`config.mk`:
```
export PLATFORM = asap7
export DESIGN_NAME = seq_bit_serializer
export DESIGN_NICKNAME = d
export VERILOG_FILES = /design/src/rtl/seq_pkg.sv /design/src/rtl/seq_bit_cnt.sv /design/src/rtl/seq_bit_serializer.sv
export SDC_FILE = /design/constraint.sdc
export NUM_CORES = 1
export LEC_CHECK = 0
export BUFFER_PORTS_ARGS = -buffer_cell BUFx3_ASAP7_75t_R
export CAP_MARGIN = 10
export CORE_UTILIZATION = 57
export CORNER = TC
export CTS_BUF_LIST = BUFx4_ASAP7_75t_R BUFx8_ASAP7_75t_R
export CTS_CLUSTER_DIAMETER = 40
export DETAILED_ROUTE_END_ITERATION = 6
export PLACE_DENSITY = 0.79
export RECOVER_POWER = 100
export SYNTH_ARGS = -nofsm -noshare
export SYNTH_HDL_FRONTEND = slang
export SYNTH_HIERARCHICAL = 1
export SYNTH_MINIMUM_KEEP_SIZE = 0
export SYNTH_SLANG_ARGS = --single-unit
```
`constraint.sdc`:
```
# times in ps, capacitances in fF
create_clock -name clk -period 350 [get_ports clk]
set_clock_uncertainty 10 [all_clocks]
set_input_delay 17.5 -clock clk [delete_from_list [all_inputs] [get_ports clk]]
set_output_delay 17.5 -clock clk [all_outputs]
set_load 2 [all_outputs]
```
`src/rtl/seq_pkg.sv`:
```
// Shared definitions for the serializer and the sequence-detector family:
// FSM state encodings and the word-width limit that sizes the bit counter.
package seq_pkg;

    typedef enum logic [1:0] {
        ST_IDLE   = 2'd0,
        ST_SHIFT  = 2'd1,
        ST_PARITY = 2'd2
    } seq_state_t;

    localparam int SEQ_MAX_WIDTH = 32;
    localparam int SEQ_CNT_W     = $clog2(SEQ_MAX_WIDTH);

endpackage

```
`src/rtl/seq_bit_cnt.sv`:
```
// Bits-remaining down-counter: loads WIDTH-1 when a word starts and counts to zero.
// last flags the final data bit; almost_last flags the bit before it.
module seq_bit_cnt
    import seq_pkg::*;
#(
    parameter int WIDTH = 8
) (
    input  logic clk,
    input  logic rst,
    input  logic load,
    input  logic en,
    output logic last,
    output logic almost_last
);

    logic [SEQ_CNT_W-1:0] count_reg;

    always_ff @(posedge clk) begin
        if (rst) begin
            count_reg <= '0;
        end else if (load) begin
            count_reg <= SEQ_CNT_W'(WIDTH - 1);
        end else if (en && (count_reg != '0)) begin
            count_reg <= count_reg - SEQ_CNT_W'(1);
        end
    end

    assign last        = (count_reg == '0);
    assign almost_last = (count_reg == SEQ_CNT_W'(1));

endmodule

```
`src/rtl/seq_bit_serializer.sv`:
```
// Parallel-to-serial feeder (MSB first) with zero-bubble back-to-back reload.
// Define SEQ_SERIALIZER_PARITY_EN to append an even-parity bit after each word.
module seq_bit_serializer
    import seq_pkg::*;
#(
    parameter int WIDTH = 8
) (
    input  logic             clk,
    input  logic             rst,
    input  logic [WIDTH-1:0] din,
    input  logic             din_valid,
    output logic             din_ready,
    output logic             x,
    output logic             x_valid,
    output logic             word_done,
    output logic             busy
);

`ifdef SEQ_SERIALIZER_PARITY_EN
    localparam bit PARITY_EN = 1'b1;
`else
    localparam bit PARITY_EN = 1'b0;
`endif

    seq_state_t       state_reg;
    logic [WIDTH-1:0] shift_reg;
    logic             x_reg;
    logic             x_valid_reg;
    logic             word_done_reg;
`ifdef SEQ_SERIALIZER_PARITY_EN
    logic             parity_reg;
`endif
    logic             cnt_last;
    logic             cnt_almost;
    logic             accept;

    seq_bit_cnt #(.WIDTH(WIDTH)) u_cnt (
        .clk         (clk),
        .rst         (rst),
        .load        (accept),
        .en          (state_reg == ST_SHIFT),
        .last        (cnt_last),
        .almost_last (cnt_almost)
    );

    // Ready opens during the final bit so the next word's MSB follows with no gap.
`ifdef SEQ_SERIALIZER_PARITY_EN
    assign din_ready = (state_reg == ST_IDLE) || (state_reg == ST_PARITY);
`else
    assign din_ready = (state_reg == ST_IDLE) || ((state_reg == ST_SHIFT) && cnt_last);
`endif
    assign accept = din_valid && din_ready;

    always_ff @(posedge clk) begin
        if (rst) begin
            state_reg     <= ST_IDLE;
            shift_reg     <= '0;
            x_reg         <= 1'b0;
            x_valid_reg   <= 1'b0;
            word_done_reg <= 1'b0;
`ifdef SEQ_SERIALIZER_PARITY_EN
            parity_reg    <= 1'b0;
`endif
        end else if (accept) begin
            // The MSB goes straight to x; the shift register holds the rest of the word.
            state_reg     <= ST_SHIFT;
            x_reg         <= din[WIDTH-1];
            x_valid_reg   <= 1'b1;
            shift_reg     <= din << 1;
            word_done_reg <= !PARITY_EN && (WIDTH == 1);
`ifdef SEQ_SERIALIZER_PARITY_EN
            parity_reg    <= ^din;
`endif
        end else begin
            case (state_reg)
                ST_SHIFT: begin
                    if (!cnt_last) begin
                        x_reg         <= shift_reg[WIDTH-1];
                        shift_reg     <= shift_reg << 1;
                        word_done_reg <= !PARITY_EN && cnt_almost;
                    end else begin
`ifdef SEQ_SERIALIZER_PARITY_EN
                        state_reg     <= ST_PARITY;
                        x_reg         <= parity_reg;
                        word_done_reg <= 1'b1;
`else
                        state_reg     <= ST_IDLE;
                        shift_reg     <= '0;
                        x_reg         <= 1'b0;
                        x_valid_reg   <= 1'b0;
                        word_done_reg <= 1'b0;
`endif
                    end
                end
                ST_PARITY: begin
                    state_reg     <= ST_IDLE;
                    shift_reg     <= '0;
                    x_reg         <= 1'b0;
                    x_valid_reg   <= 1'b0;
                    word_done_reg <= 1'b0;
                end
                default: begin
                    state_reg     <= ST_IDLE;
                    x_reg         <= 1'b0;
                    x_valid_reg   <= 1'b0;
                    word_done_reg <= 1'b0;
                end
            endcase
        end
    end

    assign x         = x_reg;
    assign x_valid   = x_valid_reg;
    assign word_done = word_done_reg;
    assign busy      = (state_reg != ST_IDLE);

endmodule

```
==> results_dict.tcl, run 1 <==
set metrics [dict create \
    wl_per_cell_um 1.38 \
    fin_setup_tns_ps 0 \
    startpoint_type "flip-flop" \
    synth_top_area_share_pct 36.4 \
    synth-main-ff-cell "DFFHQNx1" \
    final_area_um2 15.2 \
    start_util_pct 61.4 \
    ys_types 24 \
    drc 0 \
    status "finished, final reports clean" \
    diodes 0 \
    clk_latency_ps 49 \
    async_reset_ff_share_pct 0 \
    yosysWarnings 33 \
    path_clk_slew_ps 18 \
    grt_max_degree 10 \
    syn_to_final_growth_pct 26.1 \
    rsz0062_at_grt "false" \
    yosysTopAreaCell "DFFHQNx1" \
    antenna_left 0 \
    layout-drive-gt1-share_pct 41.2 \
    totalWireLength_um 208 \
    m2_length_um 84 \
    finalHoldViolCount 0 \
    layout_common_cells "BUFx2 (17), INVx1 (15), DFFHQNx1 (15), BUFx3 (12)" \
    p_total_mw 0.130 \
    cp-end-kind "flip-flop" \
    slew_headroom_pct 79.9 \
    place_inst 135 \
    slew_violations 0 \
    crit_type "reg -> reg" \
    cts_tree "built" \
    cp.arrival_ps 336 \
    final_common_cell "BUFx2" \
    m4_length_um 22 \
    numClockSinks 15 \
    cts_buffer_depth 2 \
    path_max_fanout 9 \
    min_period_ps 306 \
    ys_ff_latch 15 \
    m3_length_um 90 \
    fin_crit_sh_pct 87.4 \
    first_iter_violations 18 \
    post-cts-setup-buffers 0 \
    p_per_area_nw_per_um2 8600 \
    dp.final_hpwl_um 147 \
    numCtsBuffers 3 \
    grt_pass1_wl_um 368 \
    place.gp.congestion 0.518 \
    root_buffer "BUFx4" \
    grt_usage_pct 6.66 \
    finalNetCount 131 \
    vias_per_cell 6.03 \
    largest_reg_flops 7 \
    cp_data_required_time_ps 380 \
    io-pin-count 16 \
    fp-row-count 16 \
    dpl_cell_area_um2 14.0 \
    max_freq_mhz 3270 \
    grt_overflow 0 \
    cts_resized 0 \
    ys_seq_area_share_pct 36.4 \
    die_area_um2 43.5 \
    hold_class "in -> reg" \
    worst_pin_slew_ps 64.4 \
    htree_levels 1 \
    final_cells 151 \
    yosys-top-cells-area "DFFHQNx1 (36%), AOI221x1 (10%), AOI22x1 (7.3%)" \
    max-vdd-ir-drop_uv 3360 \
    first_pass_iters 2 \
    syn_nets 101 \
    leakage_nw 11.8 \
    setup_viol 0 \
    cap_violations 0 \
    synthesis.area_um2 12.0 \
    num_vias 910 \
    hold_buffers 12 \
    die_w_um 6.59 \
    syn_inst 90 \
    die_h_um 6.59 \
    place.port_buffers 15 \
    setup_ws_ps 44.1 \
    pre_cts_ws_ps 40.1 \
    core-area_um2 19.6 \
    grt_pass1_vias 873 \
    avgSynthCellArea_um2 0.134 \
]
-- area by class of cell --
cell class              count  area [um2]
well taps                  32       0.933
flip-flops and latches     15        4.37
multi-input cells          54        6.33
repair buffers             29        2.29
clock buffers               4       0.408
fillers                   105        4.43
inverters                  17       0.831
-- cell families after synthesis --
group | after synthesis | share of synthesized area (%)
AO/OA/AOI/OAI | 28 | 32.2
AND/OR/NAND/NOR | 26 | 20.4
buffers and inverters | 21 | 11.0
flip-flops | 15 | 36.4
-- metal layers --
| layer | vias up | global-route usage [%] | share of wire, % |
|---|---|---|---|
| M4 | 12 | 2.87 | 11 |
| M5 | 0 | 2.94 | 5.3 |
| M7 | - | 0 | 0 |
| M3 | 53 | 11.3 | 43 |
| M2 | 471 | 15.8 | 40 |
| M6 | 0 | 0 | 0 |
| M1 | 374 | - | - |
-- synthesized netlist by cell type (all sizes together) (2+ instances only) --
master	number
INV	17
DFFHQN	15
AOI221	6
AOI22	6
OAI21	6
AND2	5
BUF	4
NOR2	4
OA21	4
OR3	4
AND3	3
AOI21	3
NAND2	3
AND4	2
AND5	2
OA211	2
OR2	2
-- critical path: stages (launching register included) --
cell and delay [ps]:
DFFHQNx1 72, AND5x1 47, NOR2x2 38, INVx6 14
AND2x2 25, OR2x2 27, OR5x1 49, NAND2x1 12
-- path summary, 6_finish.rpt --
| kind | slack [ps] | end | cells past startpoint | startpoint |
|---|---|---|---|---|
| setup reg to reg | 44 | u_cnt/count_reg[3] | 7 | u_cnt/count_reg[1] |
| hold / removal | 3 | shift_reg[7] | 4 | din[6] |
| setup / recovery | 44 | u_cnt/count_reg[3] | 7 | u_cnt/count_reg[1] |
| hold reg to reg | 48 | shift_reg[6] | 1 | shift_reg[6] |
-- stage by stage --
step | utilization (%) | hold WS, ps
after CTS | 77.8 | 2.01
after floorplan | - | 2.21
final | 77.4 | 2.98
after global placement | 71.2 | 33.1
after detailed placement | 71.2 | 33.8
after global routing | 77.4 | 2.47
-- power by group --
part | leakage, nW | switching (mW) | internal (mW)
Sequential | 3.38 | 0.00360 | 0.0558
Clock | 0.477 | 0.0158 | 0.0205
Combinational | 7.90 | 0.0187 | 0.0159
No activity file was read; power rests on OpenSTA's default activity.
==> run 2: changes to the inputs <==
Settings changed: CORE_UTILIZATION 57 to 52, PLACE_DENSITY 0.79 to 0.76.
Clock period 350 ps to 270 ps, I/O delays scaled along.
==> run 2 against run 1 <==
Against the previous run: register-to-register slack lost 26 ps; setup slack got worse by 26 ps; sequential power up 27%; first-iteration DRC count down 94%; clock power increased by 19%; power grew 30%; combinational power is 46% higher; final area is 6.5% higher; utilization down 3.3 points; largest cell class unchanged.
==> results_dict.tcl, run 2 (synthesis gave the netlist of run 1 again) <==
set metrics [dict create \
    first_pass_iters 2 \
    hold_class "in -> reg" \
    largest_reg_flops 7 \
    path_max_fanout 4 \
    min_from "din[7]" \
    fin_crit_sh_pct 93.2 \
    setup_ws_ps 18.5 \
    die_h_um 6.81 \
    start_util_pct 55.1 \
    place_inst 142 \
    final_area_um2 16.2 \
    leakage_nw 12.9 \
    drc 0 \
    crit_type "reg -> reg" \
    numClockSinks 15 \
    clk_latency_ps 50 \
    dpl_cell_area_um2 14.7 \
    numCtsBuffers 3 \
    cts_resized 0 \
    fin_setup_tns_ps 0 \
    root_buffer "BUFx4" \
    path_clk_slew_ps 19 \
    grt_pass1_vias 951 \
    diodes 0 \
    slew_violations 0 \
    dp.final_hpwl_um 163 \
    p_total_mw 0.169 \
    status "finished, final reports clean" \
    max-vdd-ir-drop_uv 4300 \
    crit_start "u_cnt/count_reg[2]" \
    max_freq_mhz 3980 \
    cts_tree "built" \
    grt_overflow 0 \
    num-fill-cells 118 \
    worst_pin_slew_ps 51.0 \
    grt_max_degree 10 \
    final_cells 166 \
    min_period_ps 252 \
    cts_buffer_depth 2 \
    antenna_left 0 \
    grt_pass1_wl_um 391 \
    place.port_buffers 15 \
    io-pin-count 16 \
    totalWireLength_um 232 \
    place.gp.congestion 0.483 \
    wl_per_cell_um 1.40 \
    grt_usage_pct 7.07 \
    syn_to_final_growth_pct 34.3 \
    fp-row-count 17 \
    layout-drive-gt1-share_pct 47.0 \
    die_area_um2 46.4 \
    num_vias 974 \
    core-area_um2 21.8 \
    startpoint_type "flip-flop" \
    finalNetCount 144 \
    rsz0062_at_grt "false" \
    die_w_um 6.81 \
    pre_cts_ws_ps 17.7 \
    cp.arrival_ps 281 \
    reg2reg_from "u_cnt/count_reg[2]" \
    cp-end-kind "flip-flop" \
    cap_violations 0 \
    htree_levels 1 \
    setup_viol 0 \
    first_iter_violations 1 \
    slew_headroom_pct 84.0 \
    vias_per_cell 5.87 \
    finalHoldViolCount 0 \
    final_common_cell "BUFx2" \
    p_per_area_nw_per_um2 10500 \
    layout_common_cells "BUFx2 (28), INVx1 (15), DFFHQNx1 (15), BUFx3 (14)" \
    cp_data_required_time_ps 300 \
]
[run 2: cell types whose count changed in the layout (fill, tap and decap cells not counted)]
cell	delta
BUFx2	+11
BUFx3	+2
BUFx4	-1
INVx2	+1
[run 2: cell type report]
cell class,count,area (um2),share of cell area (%)
multi-input combinational,54,6.33,39.2
clock inverter,1,0.0583,0.361
tap,34,0.991,6.14
inverter,17,0.831,5.14
timing repair buffer,42,3.27,20.2
sequential,15,4.37,27.1
clock buffer,3,0.306,1.90
[run 2: worst max-delay path, cell delays in order (launching register included)]
cell and delay, ps:
DFFHQNx1 54, AND5x1 38, NOR2x2 20, INVx6 10, AND2x2 23, OR2x2 27, OR5x1 44, NAND2x1 13
[run 2: routing by layer]
metal / wire length, um / GRT usage, % / part of all wire (%)
M2: 93 / 14.6 / 40
M3: 107 / 13.2 / 46
M4: 17 / 2.38 / 7.3
M5: 13 / 4.78 / 5.6
M6: 0 / 0 / 0
M7: 0 / 0 / 0
[run 2: path summary, 6_finish.rpt]
| kind | cells past startpoint | slack [ps] | to |
|---|---|---|---|
| max | 7 | 18 | u_cnt/count_reg[3] |
| max reg2reg | 7 | 18 | u_cnt/count_reg[3] |
| min | 4 | 6 | x |
| min reg2reg | 1 | 48 | shift_reg[6] |
[run 2: timing repair]
action                    4_1_cts  5_1_grt
hold buffers                   20        0
hold endpoints to repair       13        0
setup buffers                   0        0
[run 2: report_power, final]
group	internal (mW)	switching (mW)	total, mW
clock	0.0210	0.0222	0.0432
sequential	0.0721	0.00344	0.0756
combinational	0.0235	0.0268	0.0504
total	0.117	0.0525	0.169
[run 2: per-stage QoR]
step	utilization, %	hold slack, ps
finish	74.1	6.42
global route	74.1	5.11
CTS	75.7	5.68
detailed placement	67.3	29.3
global placement	67.3	28.8
floorplan	-	-1.79
==> run 3: changes to the inputs <==
Settings changed: HOLD_SLACK_MARGIN from default to 10.0.
==> run 3 against run 2 <==
Against the previous run: critical endpoint unchanged; fmax shrank 0.12%; sequential cell count is the same; clock-buffer cell count is the same; cell count grew 1.2%; critical path depth is the same; critical path type unchanged; via count grew 0.72%; first-iteration DRC count grew 100%; power grew 0.20%; largest cell class unchanged; utilization grew 0.67 points.
==> results_dict.tcl, run 3 (synthesis gave the netlist of run 1 again) <==
set metrics [dict create \
    htree_levels 1 \
    grt_overflow 0 \
    min_period_ps 252 \
    antenna_left 0 \
    io-pin-count 16 \
    vias_per_cell 5.84 \
    cp-end-kind "flip-flop" \
    grt_use_m3_pct 13.3 \
    layout-drive-gt1-share_pct 47.8 \
    rsz0062_at_grt "false" \
    die_h_um 6.81 \
    p_seq_share_pct 44.6 \
    p_per_area_nw_per_um2 10400 \
    grt_use_m2_pct 14.7 \
    root_buffer "BUFx4" \
    dp.final_hpwl_um 163 \
    crit_type "reg -> reg" \
    cts_buffer_depth 2 \
    grt_usage_pct 7.12 \
    seq_area_um2 4.37 \
    whs_ps 13.1 \
    leakage_nw 13.1 \
    totalWireLength_um 231 \
    grt_max_degree 10 \
    place.port_buffers 15 \
    first_iter_violations 2 \
    wl_per_cell_um 1.38 \
    dpl_cell_area_um2 14.7 \
    m2_length_um 89 \
    use_m4_pct 2.38 \
    place.gp.congestion 0.483 \
    multi_input_area_um2 6.33 \
    post-cts-setup-buffers 0 \
    num_vias 981 \
    fp-row-count 17 \
    fin_crit_sh_pct 93.3 \
    finalNetCount 146 \
    switching_share_pct 30.9 \
    slew_headroom_pct 84.0 \
    diodes 0 \
    slew_violations 0 \
    min_from "din_valid" \
    holdPathStages 4 \
    final_cells 168 \
    hold_class "in -> reg" \
    reg2reg_from "u_cnt/count_reg[4]" \
    worst-r2r-cell-count 7 \
    max_freq_mhz 3970 \
    cts_tree "built" \
    core-area_um2 21.8 \
    max-vdd-ir-drop_uv 4300 \
    worst_pin_slew_ps 51.1 \
    cp_data_required_time_ps 298 \
    path_clk_slew_ps 20 \
    cts_resized 0 \
    largest_reg_flops 7 \
    grt_pass1_wl_um 395 \
    start_util_pct 55.1 \
    m4_length_um 19 \
    p_clk_share_pct 25.5 \
    final_common_cell "BUFx2" \
    layout_common_cells "BUFx2 (30), INVx1 (15), DFFHQNx1 (15), BUFx3 (14)" \
    grt_pass1_vias 960 \
    die_w_um 6.81 \
    clk_latency_ps 51 \
    combPwrFrac_pct 30.0 \
    pre_cts_ws_ps 17.7 \
    power.switching_mw 0.0524 \
    setup_viol 0 \
    setup_ws_ps 18.2 \
    status "finished, final reports clean" \
    place_inst 142 \
    reg2reg_to "u_cnt/count_reg[3]" \
    power.internal_mw 0.117 \
    grt-busiest-layer "M2" \
    startpoint_type "flip-flop" \
    hold_end "shift_reg[1]" \
    cp.arrival_ps 280 \
    finalHoldViolCount 0 \
    die_area_um2 46.4 \
    path_max_fanout 4 \
    m3_length_um 108 \
    cap_violations 0 \
    first_pass_iters 2 \
    drc 0 \
    syn_to_final_growth_pct 35.5 \
    r2r_setup_slack_ps 18 \
    final_area_um2 16.3 \
    numCtsBuffers 3 \
    num-fill-cells 120 \
    fin_setup_tns_ps 0 \
    numClockSinks 15 \
]
==> run 3: cell types whose count changed in the layout (fill, tap and decap cells not counted), sizes merged <==
| cell | change |
|---|---|
| BUF | +2 |
==> run 3: worst max-delay path by stage <==
stage / startpoint / endpoint / cells past startpoint
2_1_floorplan: u_cnt/count_reg[2] / u_cnt/count_reg[3] / 7
4_1_cts: u_cnt/count_reg[2] / u_cnt/count_reg[3] / 7
3_5_place_dp: u_cnt/count_reg[2] / u_cnt/count_reg[3] / 7
6_report: u_cnt/count_reg[4] / u_cnt/count_reg[3] / 7
3_3_place_gp: u_cnt/count_reg[2] / u_cnt/count_reg[3] / 7
5_1_grt: u_cnt/count_reg[2] / u_cnt/count_reg[3] / 7
==> run 3: final cells by class <==
type / count / area share, %
repair buffers: 44 / 20.9
multi-input cells: 54 / 38.8
clock buffers: 3 / 1.88
clock inverters: 1 / 0.358
flip-flops and latches: 15 / 26.8
inverters: 17 / 5.10
well taps: 34 / 6.08
==> run 3: worst max-delay path: stages, from the launching register on <==
cell and delay, ps:
DFFHQNx1 55, AND5x1 35, NOR2x2 20, INVx6 11, AND2x2 23, OR2x2 27
OR5x1 44, NAND2x1 13
==> run 3: metal layers <==
metal,share of wire [%],vias to the layer above
M4,8.2,11
M6,0,0
M1,-,404
M3,47,53
M7,0,-
M5,5.6,0
M2,39,513
==> run 3: metrics by stage <==
step / util [%] / total power [mW]
after global routing: 74.7 / 0.175
after floorplan: - / 0.114
final: 74.7 / 0.169
after global placement: 67.3 / 0.125
after CTS: 76.3 / 0.172
after detailed placement: 67.3 / 0.125
==> run 3: what timing repair did <==
action                                  in CTS  in global routing
hold endpoints to repair                    14                  0
endpoints found under the setup margin       0                  0
hold buffers                                22                  0
==> run 3: power by group through the flow <==
stage	clock [mW]	combinational [mW]	sequential [mW]
global route	0.0459	0.0531	0.0758
detailed placement	0	0.0470	0.0783
CTS	0.0438	0.0527	0.0759
finish	0.0431	0.0508	0.0756
global placement	0	0.0466	0.0783
floorplan	0	0.0348	0.0795
